===== src/rtl/spi_arbiter_pkg.sv =====
// Shared definitions for the SPI arbiter slice.
// Contents: default parameter values and the arbiter FSM state encoding.
package spi_arbiter_pkg;

  localparam int DEF_BITS = 16;  // frame width, matches the attached SPIMaster
  localparam int DEF_TMO  = 64;  // cycles allowed from spi_start until spi_working rises
  localparam int DEF_GAPN = 2;   // idle cycles enforced between transactions

  typedef enum logic [2:0] {
    ST_IDLE      = 3'd0,
    ST_START     = 3'd1,
    ST_WAIT_BUSY = 3'd2,
    ST_WAIT_DONE = 3'd3,
    ST_GAP       = 3'd4
  } state_t;

endpackage


===== src/rtl/spi_arbiter_if.sv =====
// Bundle of requester handshakes plus the SPIMaster-facing bus.
// slave  : arbiter side (takes requests, drives acks/dones/rx and the SPIMaster controls)
// master : requester / SPIMaster side (drives requests, tx words and SPIMaster status)
interface spi_arbiter_if #(
  parameter int BITS = 16
);
  logic            req0, req1;
  logic [BITS-1:0] tx0, tx1;
  logic            ack0, ack1;
  logic            done0, done1;
  logic [BITS-1:0] rx0, rx1;
  logic            spi_start;
  logic [BITS-1:0] spi_dataOut;
  logic [BITS-1:0] spi_dataIn;
  logic            spi_working;
  logic            sel;
  logic            err;

  modport slave (
    input  req0, req1, tx0, tx1, spi_dataIn, spi_working,
    output ack0, ack1, done0, done1, rx0, rx1, spi_start, spi_dataOut, sel, err
  );

  modport master (
    output req0, req1, tx0, tx1, spi_dataIn, spi_working,
    input  ack0, ack1, done0, done1, rx0, rx1, spi_start, spi_dataOut, sel, err
  );
endinterface


===== src/rtl/spi_arbiter_rr_arb2.sv =====
// Two-way round-robin grant with a last-served register.
// Ports: i_clk, i_rst_n (async, active-low), i_srst (sync soft reset),
//        i_req0/i_req1 requests, i_take (grant consumed this cycle),
//        o_valid (some request present), o_grant (index of winner).
module spi_rr_arb2 (
  input  logic i_clk,
  input  logic i_rst_n,
  input  logic i_srst,
  input  logic i_req0,
  input  logic i_req1,
  input  logic i_take,
  output logic o_valid,
  output logic o_grant
);
  logic r_last;

  // Winner selection: contested requests go to the one not served last.
  always_comb begin
    o_valid = i_req0 | i_req1;
    if (i_req0 && i_req1) begin
      o_grant = ~r_last;
    end else if (i_req1) begin
      o_grant = 1'b1;
    end else begin
      o_grant = 1'b0;
    end
  end

  // Last-served register; resets to 1 so requester 0 wins the first contest.
  always_ff @(posedge i_clk or negedge i_rst_n) begin
    if (!i_rst_n) begin
      r_last <= 1'b1;
    end else if (i_srst) begin
      r_last <= 1'b1;
    end else if (i_take) begin
      r_last <= o_grant;
    end else begin
      r_last <= r_last;
    end
  end
endmodule


===== src/rtl/spi_arbiter.sv =====
// Shares one SPIMaster between two requesters with round-robin arbitration,
// a start timeout and an enforced idle gap between transactions.
// Ports: i_clk, i_rst_n (async, active-low), i_srst (sync soft reset),
//        bus (spi_arbiter_if.slave): requester handshakes and SPIMaster bus.
// All outputs are registered.
module spi_arbiter
  import spi_arbiter_pkg::*;
#(
  parameter int BITS = DEF_BITS,
  parameter int TMO  = DEF_TMO,
  parameter int GAPN = DEF_GAPN
) (
  input  logic          i_clk,
  input  logic          i_rst_n,
  input  logic          i_srst,
  spi_arbiter_if.slave  bus
);
  localparam int CNT_MAX = (TMO > GAPN) ? TMO : GAPN;
  localparam int CNT_W   = $clog2(CNT_MAX + 1);

  state_t          r_state, w_state_nxt;
  logic [CNT_W-1:0] r_cnt, w_cnt_nxt;
  logic            r_ack0, r_ack1, r_done0, r_done1, r_start, r_err, r_sel;
  logic            w_ack0_nxt, w_ack1_nxt, w_done0_nxt, w_done1_nxt;
  logic            w_start_nxt, w_err_nxt, w_sel_nxt;
  logic [BITS-1:0] r_dout, w_dout_nxt;
  logic [BITS-1:0] r_rx0, r_rx1;
  logic            w_cap0, w_cap1;
  logic            w_take, w_valid, w_grant;

  spi_rr_arb2 u_arb (
    .i_clk   (i_clk),
    .i_rst_n (i_rst_n),
    .i_srst  (i_srst),
    .i_req0  (bus.req0),
    .i_req1  (bus.req1),
    .i_take  (w_take),
    .o_valid (w_valid),
    .o_grant (w_grant)
  );

  // Next-state and next-output logic; strobes default low every cycle.
  always_comb begin
    w_state_nxt = r_state;
    w_cnt_nxt   = r_cnt;
    w_ack0_nxt  = 1'b0;
    w_ack1_nxt  = 1'b0;
    w_done0_nxt = 1'b0;
    w_done1_nxt = 1'b0;
    w_start_nxt = 1'b0;
    w_err_nxt   = 1'b0;
    w_sel_nxt   = r_sel;
    w_dout_nxt  = r_dout;
    w_cap0      = 1'b0;
    w_cap1      = 1'b0;
    w_take      = 1'b0;
    case (r_state)
      ST_IDLE: begin
        if (w_valid) begin
          w_take      = 1'b1;
          w_sel_nxt   = w_grant;
          w_dout_nxt  = w_grant ? bus.tx1 : bus.tx0;
          w_ack0_nxt  = ~w_grant;
          w_ack1_nxt  = w_grant;
          w_state_nxt = ST_START;
        end else begin
          w_state_nxt = ST_IDLE;
        end
      end
      ST_START: begin
        w_start_nxt = 1'b1;
        w_cnt_nxt   = '0;
        w_state_nxt = ST_WAIT_BUSY;
      end
      ST_WAIT_BUSY: begin
        if (bus.spi_working) begin
          w_state_nxt = ST_WAIT_DONE;
        end else if (r_cnt == CNT_W'(TMO - 1)) begin
          // Timeout still closes the transaction so the requester is released.
          w_err_nxt   = 1'b1;
          w_done0_nxt = ~r_sel;
          w_done1_nxt = r_sel;
          w_cnt_nxt   = '0;
          w_state_nxt = ST_GAP;
        end else begin
          w_cnt_nxt = r_cnt + 1'b1;
        end
      end
      ST_WAIT_DONE: begin
        if (!bus.spi_working) begin
          w_cap0      = ~r_sel;
          w_cap1      = r_sel;
          w_done0_nxt = ~r_sel;
          w_done1_nxt = r_sel;
          w_cnt_nxt   = '0;
          w_state_nxt = ST_GAP;
        end else begin
          w_state_nxt = ST_WAIT_DONE;
        end
      end
      ST_GAP: begin
        // GAPN == 0 still spends one cycle here.
        if ((GAPN == 0) || (r_cnt == CNT_W'(GAPN - 1))) begin
          w_cnt_nxt   = '0;
          w_state_nxt = ST_IDLE;
        end else begin
          w_cnt_nxt = r_cnt + 1'b1;
        end
      end
      default: begin
        w_cnt_nxt   = '0;
        w_state_nxt = ST_IDLE;
      end
    endcase
  end

  // FSM state, counter and registered control outputs.
  always_ff @(posedge i_clk or negedge i_rst_n) begin
    if (!i_rst_n) begin
      r_state <= ST_IDLE;
      r_cnt   <= '0;
      r_ack0  <= 1'b0;
      r_ack1  <= 1'b0;
      r_done0 <= 1'b0;
      r_done1 <= 1'b0;
      r_start <= 1'b0;
      r_err   <= 1'b0;
      r_sel   <= 1'b0;
      r_dout  <= '0;
    end else if (i_srst) begin
      r_state <= ST_IDLE;
      r_cnt   <= '0;
      r_ack0  <= 1'b0;
      r_ack1  <= 1'b0;
      r_done0 <= 1'b0;
      r_done1 <= 1'b0;
      r_start <= 1'b0;
      r_err   <= 1'b0;
      r_sel   <= 1'b0;
      r_dout  <= '0;
    end else begin
      r_state <= w_state_nxt;
      r_cnt   <= w_cnt_nxt;
      r_ack0  <= w_ack0_nxt;
      r_ack1  <= w_ack1_nxt;
      r_done0 <= w_done0_nxt;
      r_done1 <= w_done1_nxt;
      r_start <= w_start_nxt;
      r_err   <= w_err_nxt;
      r_sel   <= w_sel_nxt;
      r_dout  <= w_dout_nxt;
    end
  end

  // Per-requester receive capture, held until that requester's next done.
  always_ff @(posedge i_clk or negedge i_rst_n) begin
    if (!i_rst_n) begin
      r_rx0 <= '0;
      r_rx1 <= '0;
    end else if (i_srst) begin
      r_rx0 <= '0;
      r_rx1 <= '0;
    end else begin
      r_rx0 <= w_cap0 ? bus.spi_dataIn : r_rx0;
      r_rx1 <= w_cap1 ? bus.spi_dataIn : r_rx1;
    end
  end

  assign bus.ack0        = r_ack0;
  assign bus.ack1        = r_ack1;
  assign bus.done0       = r_done0;
  assign bus.done1       = r_done1;
  assign bus.spi_start   = r_start;
  assign bus.err         = r_err;
  assign bus.sel         = r_sel;
  assign bus.spi_dataOut = r_dout;
  assign bus.rx0         = r_rx0;
  assign bus.rx1         = r_rx1;
endmodule


===== src/flat_wrapper.sv =====
// flat-port wrapper written by rule: the top's interface ports become plain ports
module spi_arbiter_flat import spi_arbiter_pkg::*;
#(
  parameter int BITS = DEF_BITS,
  parameter int TMO  = DEF_TMO,
  parameter int GAPN = DEF_GAPN
)
  (i_clk, i_rst_n, i_srst, bus_req0, bus_req1, bus_tx0, bus_tx1, bus_spi_dataIn, bus_spi_working, bus_ack0, bus_ack1, bus_done0, bus_done1, bus_rx0, bus_rx1, bus_spi_start, bus_spi_dataOut, bus_sel, bus_err);
  spi_arbiter_if #(.BITS(BITS)) bus_i ();
  input  logic i_clk;
  input  logic i_rst_n;
  input  logic i_srst;
  input wire logic [$bits(bus_i.req0)-1:0] bus_req0;
  input wire logic [$bits(bus_i.req1)-1:0] bus_req1;
  input wire logic [$bits(bus_i.tx0)-1:0] bus_tx0;
  input wire logic [$bits(bus_i.tx1)-1:0] bus_tx1;
  input wire logic [$bits(bus_i.spi_dataIn)-1:0] bus_spi_dataIn;
  input wire logic [$bits(bus_i.spi_working)-1:0] bus_spi_working;
  output wire logic [$bits(bus_i.ack0)-1:0] bus_ack0;
  output wire logic [$bits(bus_i.ack1)-1:0] bus_ack1;
  output wire logic [$bits(bus_i.done0)-1:0] bus_done0;
  output wire logic [$bits(bus_i.done1)-1:0] bus_done1;
  output wire logic [$bits(bus_i.rx0)-1:0] bus_rx0;
  output wire logic [$bits(bus_i.rx1)-1:0] bus_rx1;
  output wire logic [$bits(bus_i.spi_start)-1:0] bus_spi_start;
  output wire logic [$bits(bus_i.spi_dataOut)-1:0] bus_spi_dataOut;
  output wire logic [$bits(bus_i.sel)-1:0] bus_sel;
  output wire logic [$bits(bus_i.err)-1:0] bus_err;
  assign bus_i.req0 = bus_req0;
  assign bus_i.req1 = bus_req1;
  assign bus_i.tx0 = bus_tx0;
  assign bus_i.tx1 = bus_tx1;
  assign bus_i.spi_dataIn = bus_spi_dataIn;
  assign bus_i.spi_working = bus_spi_working;
  assign bus_ack0 = bus_i.ack0;
  assign bus_ack1 = bus_i.ack1;
  assign bus_done0 = bus_i.done0;
  assign bus_done1 = bus_i.done1;
  assign bus_rx0 = bus_i.rx0;
  assign bus_rx1 = bus_i.rx1;
  assign bus_spi_start = bus_i.spi_start;
  assign bus_spi_dataOut = bus_i.spi_dataOut;
  assign bus_sel = bus_i.sel;
  assign bus_err = bus_i.err;
  spi_arbiter #(.BITS(BITS), .TMO(TMO), .GAPN(GAPN)) u_core (.i_clk(i_clk), .i_rst_n(i_rst_n), .i_srst(i_srst), .bus(bus_i));
endmodule

===== config.mk =====
export PLATFORM = asap7
export DESIGN_NAME = spi_arbiter_flat
export DESIGN_NICKNAME = d
export VERILOG_FILES = /design/src/rtl/spi_arbiter_pkg.sv /design/src/rtl/spi_arbiter_if.sv /design/src/rtl/spi_arbiter_rr_arb2.sv /design/src/rtl/spi_arbiter.sv /design/src/flat_wrapper.sv
export SDC_FILE = /design/constraint.sdc
export NUM_CORES = 1
export LEC_CHECK = 0
export CORE_MARGIN = 1.5
export CORE_UTILIZATION = 56
export CORNER = BC
export DETAILED_ROUTE_END_ITERATION = 7
export DONT_BUFFER_PORTS = 1
export PLACE_DENSITY = 0.74
export SYNTH_ARGS = -nofsm -noshare
export SYNTH_HDL_FRONTEND = slang
export SYNTH_HIERARCHICAL = 1
export SYNTH_MINIMUM_KEEP_SIZE = 0
export SYNTH_SLANG_ARGS = --single-unit

===== constraint.sdc =====
# times in ps, capacitances in fF
create_clock -name i_clk -period 215 [get_ports i_clk]
set_input_delay 43 -clock i_clk [delete_from_list [all_inputs] [get_ports i_clk]]
set_output_delay 43 -clock i_clk [all_outputs]
set_load 1 [all_outputs]

==> flow_metrics.env, run 1 <==
export IMPL_outcome="finished, final reports clean"
export IMPL_setup_violations=0
export IMPL_synth_top_area_cell="DFFASRHQNx1"
export IMPL_die_h_um=12.4
export IMPL_syn_area_per_cell_um2=0.137
export IMPL_dr_pass1_iters=4
export IMPL_synth_ff_type="DFFASRHQNx1"
export IMPL_ys_types=32
export IMPL_routabilityCongestion=0.550
export IMPL_yosys_warnings=34
export IMPL_rsz0062_at_grt="false"
export IMPL_gr_total_overflow=0
export IMPL_min_path_type="in -> reg"
export IMPL_yosysSeqAreaShare=0.504
export IMPL_fin_crit_ps=209
export IMPL_finClkSkew_ps=3.75
export IMPL_dp_cells=484
export IMPL_pin_count=109
export IMPL_postSynthCellCount=363
export IMPL_hpwl_um=753
export IMPL_power_leakage_nw=23.5
export IMPL_worstPathRequired_ps=258
export IMPL_drt_iter0_drc=153
export IMPL_clkLatencyLatePin_ps=46
export IMPL_h_tree_depth=3
export IMPL_drive_gt1_frac=0.183
export IMPL_async_flop_share=1.00
export IMPL_hold_viol=0
export IMPL_drtAntennaViolNets=0
export IMPL_area_growth_syn_to_layout_pct=12.9
export IMPL_crit_path_end_kind="flip-flop"
export IMPL_power_per_cell_area_nw_per_um2=17100
export IMPL_timing_hold_ws_ps=2.72
export IMPL_rows=34
export IMPL_cts_sinks=66
export IMPL_max_clock_freq_mhz=4780
export IMPL_slew_headroom=0.261
export IMPL_synthesis_area_um2=49.7
export IMPL_final_setup_tns_ps=0
export IMPL_crit_type="reg -> reg"
export IMPL_post_cts_repair_setup_buffers=0
export IMPL_ys_top_cells_by_count="INVx1, DFFASRHQNx1, AND3x1, AO21x1"
export IMPL_cp_arrival_ps=252
export IMPL_cts_root_buf="BUFx2"
export IMPL_fin_crit_sh=0.973
export IMPL_cts_tree="done"
export IMPL_worstMarginPinSlew_ps=237
export IMPL_clk_pin_slew_worst_paths_ps=29
export IMPL_grt_pass1_vias=3197
export IMPL_path_max_fanout=10
export IMPL_worstSetupStartpointType="flip-flop"
export IMPL_yosysMostFrequentCell="INVx1"
export IMPL_grt_start_max_net_pins=67
export IMPL_viasPerCell=6.72
export IMPL_synth_top_area_frac=0.504
export IMPL_ys_top_cells_by_area="DFFASRHQNx1, INVx1, AND3x1, AO21x1, AOI211x1"
export IMPL_start_util=0.576
export IMPL_dieWidth_um=12.4
export IMPL_die_area_um2=154
export IMPL_remaining_drc_errors=0
export IMPL_cts_buffers=9
export IMPL_clock_path_buffers=2
export IMPL_grt_use_total=0.0808
export IMPL_slew_viol_final=0
export IMPL_routed_wl_mm=1.01
export IMPL_cap_violations=0
export IMPL_grt_pass1_wl_mm=1.60
export IMPL_nets=491
export IMPL_coreArea_um2=86.3
export IMPL_synth_seq_cells=66
export IMPL_peakVddDrop_mv=5.34
export IMPL_n_antenna_cell=0
export IMPL_num_vias=3427
export IMPL_io_buffers=0
export IMPL_post_drt_wl_per_cell_um=1.97
export IMPL_finalNonFillerCells=510
[layout make-up]
type                       count  area [µm²]
clock buffer                  10       0.889
clock inverter                 6       0.787
fill                         492        30.2
inverter                      89        3.91
multi-input combinational    183        18.8
sequential                    66        25.0
tap                           68        1.98
tie                           66        2.89
timing repair buffer          22        1.84
[sequential cells by signal (all words and copies together) (netlist names)]
register	cells
u_core/r_state	3
u_core/bus.ack0	1
u_core/bus.done1	1
u_core/bus.rx1	16
u_core/bus.done0	1
u_core/u_arb/r_last	1
u_core/bus.sel	1
u_core/bus.ack1	1
u_core/bus.spi_dataOut	16
u_core/r_cnt	7
u_core/bus.err	1
u_core/bus.spi_start	1
u_core/bus.rx0	16
[worst paths after layout]
kind / startpoint / to / slack [ps] / cells after the start
hold / removal: bus_spi_dataIn[11] / u_core/bus.rx1[11]$_DFFE_PN0P_ / 3 / 2
setup reg to reg: u_core/r_cnt[2]$_DFFE_PN0P_ / u_core/r_state[1]$_DFFE_PN0P_ / 6 / 5
hold reg to reg: u_core/bus.spi_dataOut[9]$_DFFE_PN0P_ / u_core/bus.spi_dataOut[9]$_DFFE_PN0P_ / 44 / 1
setup / recovery: u_core/r_cnt[2]$_DFFE_PN0P_ / u_core/r_state[1]$_DFFE_PN0P_ / 6 / 5
max in group asynchronous: i_rst_n / u_core/u_arb/r_last$_DFFE_PN1P_ / 116 / 1
min in group asynchronous: i_rst_n / u_core/bus.spi_dataOut[13]$_DFFE_PN0P_ / 27 / 1
[critical path: stages (launching register included)]
cell and delay [ps]:
DFFASRHQNx1 56, OR4x1 33, OR3x1 24, AO32x1 41
OR3x1 25, OA211x2 27
[power by group]
part	switching (mW)	internal (mW)
clock	0.188	0.109
sequential	0.0278	0.380
combinational	0.155	0.101
total	0.371	0.590
[routing by layer]
layer  routed length [µm]  global-route usage  part of all wire
M4                    125              0.0377              0.12
M6                      0                   0                 0
M5                     69              0.0380             0.069
M3                    467               0.151              0.46
M2                    345               0.174              0.34
M7                      0                   0                 0
[timing repair]
action / 4_1_cts / 5_1_grt
hold buffers: 3 / 7
gates resized for setup: 0 / 0
setup endpoints to repair: 0 / 0
hold endpoints to repair: 84 / 9
[cell families after synthesis]
family                 synth area share
XOR/XNOR                        0.00323
other                           0.00176
flip-flops                        0.504
AO/OA/AOI/OAI                     0.210
buffers and inverters             0.117
AND/OR/NAND/NOR                   0.165
[placed cells by master, fill, tap and decap left out, types with 6 or more instances in the layout]
cell type,n
AND2x2,7
AND3x1,41
AO21x1,40
AOI211x1,16
BUFx2,19
BUFx3,11
DFFASRHQNx1,66
INVx1,88
NAND2x1,18
OA211x2,19
OA21x2,8
OR3x1,6
TIEHIx1,66
[per-stage QoR]
stage / cell area (µm²) / util / total power, mW / setup WS (ps)
2_1_floorplan: 52.5 / - / 0.640 / 11.2
3_3_place_gp: 53.7 / 0.622 / 0.656 / 12.8
3_5_place_dp: 53.7 / 0.622 / 0.658 / 9.87
4_1_cts: 55.6 / 0.644 / 0.962 / 6.34
5_1_grt: 56.1 / 0.650 / 0.996 / 0.705
6_report: 56.1 / 0.650 / 0.961 / 5.81
(Power assumes the default switching activity.)
==> inputs of run 2 (changes only) <==
--- a/config.mk
+++ b/config.mk
@@ -5,12 +5,14 @@
 export SDC_FILE = /design/constraint.sdc
 export NUM_CORES = 1
 export LEC_CHECK = 0
+export CELL_PAD_IN_SITES_DETAIL_PLACEMENT = 0
+export CELL_PAD_IN_SITES_GLOBAL_PLACEMENT = 2
 export CORE_MARGIN = 1.5
-export CORE_UTILIZATION = 56
+export CORE_UTILIZATION = 40
 export CORNER = BC
 export DETAILED_ROUTE_END_ITERATION = 7
 export DONT_BUFFER_PORTS = 1
-export PLACE_DENSITY = 0.74
+export PLACE_DENSITY_LB_ADDON = 0.1
 export SYNTH_ARGS = -nofsm -noshare
 export SYNTH_HDL_FRONTEND = slang
 export SYNTH_HIERARCHICAL = 1
==> run 2 against run 1 <==
  * Wire length is 8.6% higher
  * Critical endpoint unchanged
  * Clock skew is 0.64 ps lower
  * Clock power is 28% higher
  * Cell count is 0.78% higher
  * Non-clock buffer count is 7 lower
  * Register-to-register slack better by 2 ps
  * Count of clock-buffer cells in the layout is 3 higher
  * Cell area is 0.21% higher
==> flow_metrics.env, run 2 (same netlist as run 1, synthesis figures left out) <==
export IMPL_rows=40
export IMPL_h_tree_depth=3
export IMPL_clkLatencyLatePin_ps=46
export IMPL_grt_use_total=0.0660
export IMPL_start_util=0.413
export IMPL_routabilityCongestion=0.512
export IMPL_design_area_um2=56.2
export IMPL_timing_hold_ws_ps=4.14
export IMPL_min_path_type="in -> reg"
export IMPL_top_usage_layer="M2"
export IMPL_peakVddDrop_mv=8.11
export IMPL_slew_headroom=0.259
export IMPL_fill_cells=647
export IMPL_worstMarginPinSlew_ps=237
export IMPL_cap_violations=0
export IMPL_ctsResizeCount=0
export IMPL_finalNonFillerCells=514
export IMPL_dieWidth_um=14.1
export IMPL_hpwl_um=767
export IMPL_fin_crit_ps=207
export IMPL_clkPwrFrac=0.364
export IMPL_dr_pass1_iters=4
export IMPL_worstPathRequired_ps=256
export IMPL_dpl_instance_area_um2=53.9
export IMPL_layout_common_cells="INVx1, DFFASRHQNx1, TIEHIx1"
export IMPL_power_switching_uw=353
export IMPL_hold_viol=0
export IMPL_pin_count=109
export IMPL_gr_total_overflow=0
export IMPL_cts_buffers=9
export IMPL_cts_sinks=66
export IMPL_slew_viol_final=0
export IMPL_num_vias=3426
export IMPL_power_leakage_nw=23.8
export IMPL_worst_slack_ps=7.57
export IMPL_grt_start_max_net_pins=67
export IMPL_rsz0062_at_grt="false"
export IMPL_setup_violations=0
export IMPL_seqPwrFrac=0.392
export IMPL_pwr_share_comb=0.244
export IMPL_crit_type="reg -> reg"
export IMPL_regArea_um2=25.0
export IMPL_die_h_um=14.1
export IMPL_grt_pass1_wl_mm=1.65
export IMPL_fin_crit_sh=0.965
export IMPL_worstSetupStartpointType="flip-flop"
export IMPL_grt_pass1_vias=3108
export IMPL_cts_tree="done"
export IMPL_nets=484
export IMPL_io_buffers=0
export IMPL_coreArea_um2=120
export IMPL_dp_slack_ps=12.0
export IMPL_drive_gt1_frac=0.168
export IMPL_area_growth_syn_to_layout_pct=13.2
export IMPL_path_max_fanout=10
export IMPL_post_cts_repair_setup_buffers=0
export IMPL_clock_path_buffers=2
export IMPL_grt_use_m3=0.117
export IMPL_die_area_um2=200
export IMPL_dp_cells=494
export IMPL_max_clock_freq_mhz=4820
export IMPL_multiInputGateArea_um2=18.8
export IMPL_rr_worst_depth=5
export IMPL_final_setup_tns_ps=0
export IMPL_outcome="finished, final reports clean"
export IMPL_power_per_cell_area_nw_per_um2=18600
export IMPL_final_common_cell="INVx1"
export IMPL_swShare=0.339
export IMPL_post_drt_wl_per_cell_um=2.13
export IMPL_remaining_drc_errors=0
export IMPL_grtUsagem2=0.139
export IMPL_intPower_uw=690
export IMPL_routed_wl_mm=1.09
export IMPL_drtAntennaViolNets=0
export IMPL_holdPathStages=2
export IMPL_n_antenna_cell=0
export IMPL_viasPerCell=6.67
export IMPL_finClkSkew_ps=3.11
export IMPL_m4_usage=0.0407
export IMPL_drt_iter0_drc=83
export IMPL_clk_pin_slew_worst_paths_ps=18
export IMPL_crit_path_end_kind="flip-flop"
export IMPL_cts_root_buf="BUFx4"
export IMPL_cp_arrival_ps=249
run 2: cell count changes in the layout (fill, tap and decap cells not counted), sizes merged:
cell / change
BUF: -4
INV: -3
CKINVDC: -1
run 2: power by group through the flow:
stage	Combinational, mW	Sequential (mW)	Clock, mW
3_5_place_dp	0.243	0.416	0
4_1_cts	0.257	0.409	0.386
6_report	0.254	0.409	0.380
2_1_floorplan	0.226	0.414	0
3_3_place_gp	0.242	0.417	0
5_1_grt	0.271	0.412	0.399
run 2: stage by stage:
stage                      util  power (mW)
after floorplan               -       0.640
after global placement    0.449       0.659
after detailed placement  0.449       0.659
after CTS                 0.468        1.05
after global routing      0.468        1.08
final                     0.468        1.04
run 2: critical path, cell delays in order (launching register included):
cell and delay, ps:
DFFASRHQNx1 53, OR4x1 33, OR3x1 23, AO32x1 42
OR3x1 25, OA211x2 27
run 2: routing by layer:
layer  up-vias  wire length, µm
M1        1250                -
M2        1900              401
M3         212              474
M7           -                0
M4          64              142
M5           0               76
M6           0                0
run 2: repair_timing:
| action | 4_1_cts | 5_1_grt |
|---|---|---|
| endpoints found under the hold margin | 83 | 0 |
| hold buffers | 5 | 0 |
| endpoints found under the setup margin | 0 | 0 |
run 2: path summary, 6_finish.rpt:
| kind | from | to | slack, ps |
|---|---|---|---|
| min reg2reg | u_core/bus.spi_dataOut[0]$_DFFE_PN0P_ | u_core/bus.spi_dataOut[0]$_DFFE_PN0P_ | 44 |
| max in group asynchronous | i_rst_n | u_core/u_arb/r_last$_DFFE_PN1P_ | 99 |
| min | bus_spi_dataIn[4] | u_core/bus.rx0[4]$_DFFE_PN0P_ | 4 |
| min in group asynchronous | i_rst_n | u_core/bus.spi_dataOut[14]$_DFFE_PN0P_ | 33 |
| max | u_core/r_cnt[2]$_DFFE_PN0P_ | u_core/r_state[1]$_DFFE_PN0P_ | 8 |
| max reg2reg | u_core/r_cnt[2]$_DFFE_PN0P_ | u_core/r_state[1]$_DFFE_PN0P_ | 8 |
run 2: layout make-up:
type / instances / share of cell area
tap: 80 / 0.0415
multi-input combinational: 183 / 0.334
timing repair buffer: 15 / 0.0241
clock inverter: 2 / 0.00337
tie: 66 / 0.0514
clock buffer: 13 / 0.0309
sequential: 66 / 0.445
inverter: 89 / 0.0695
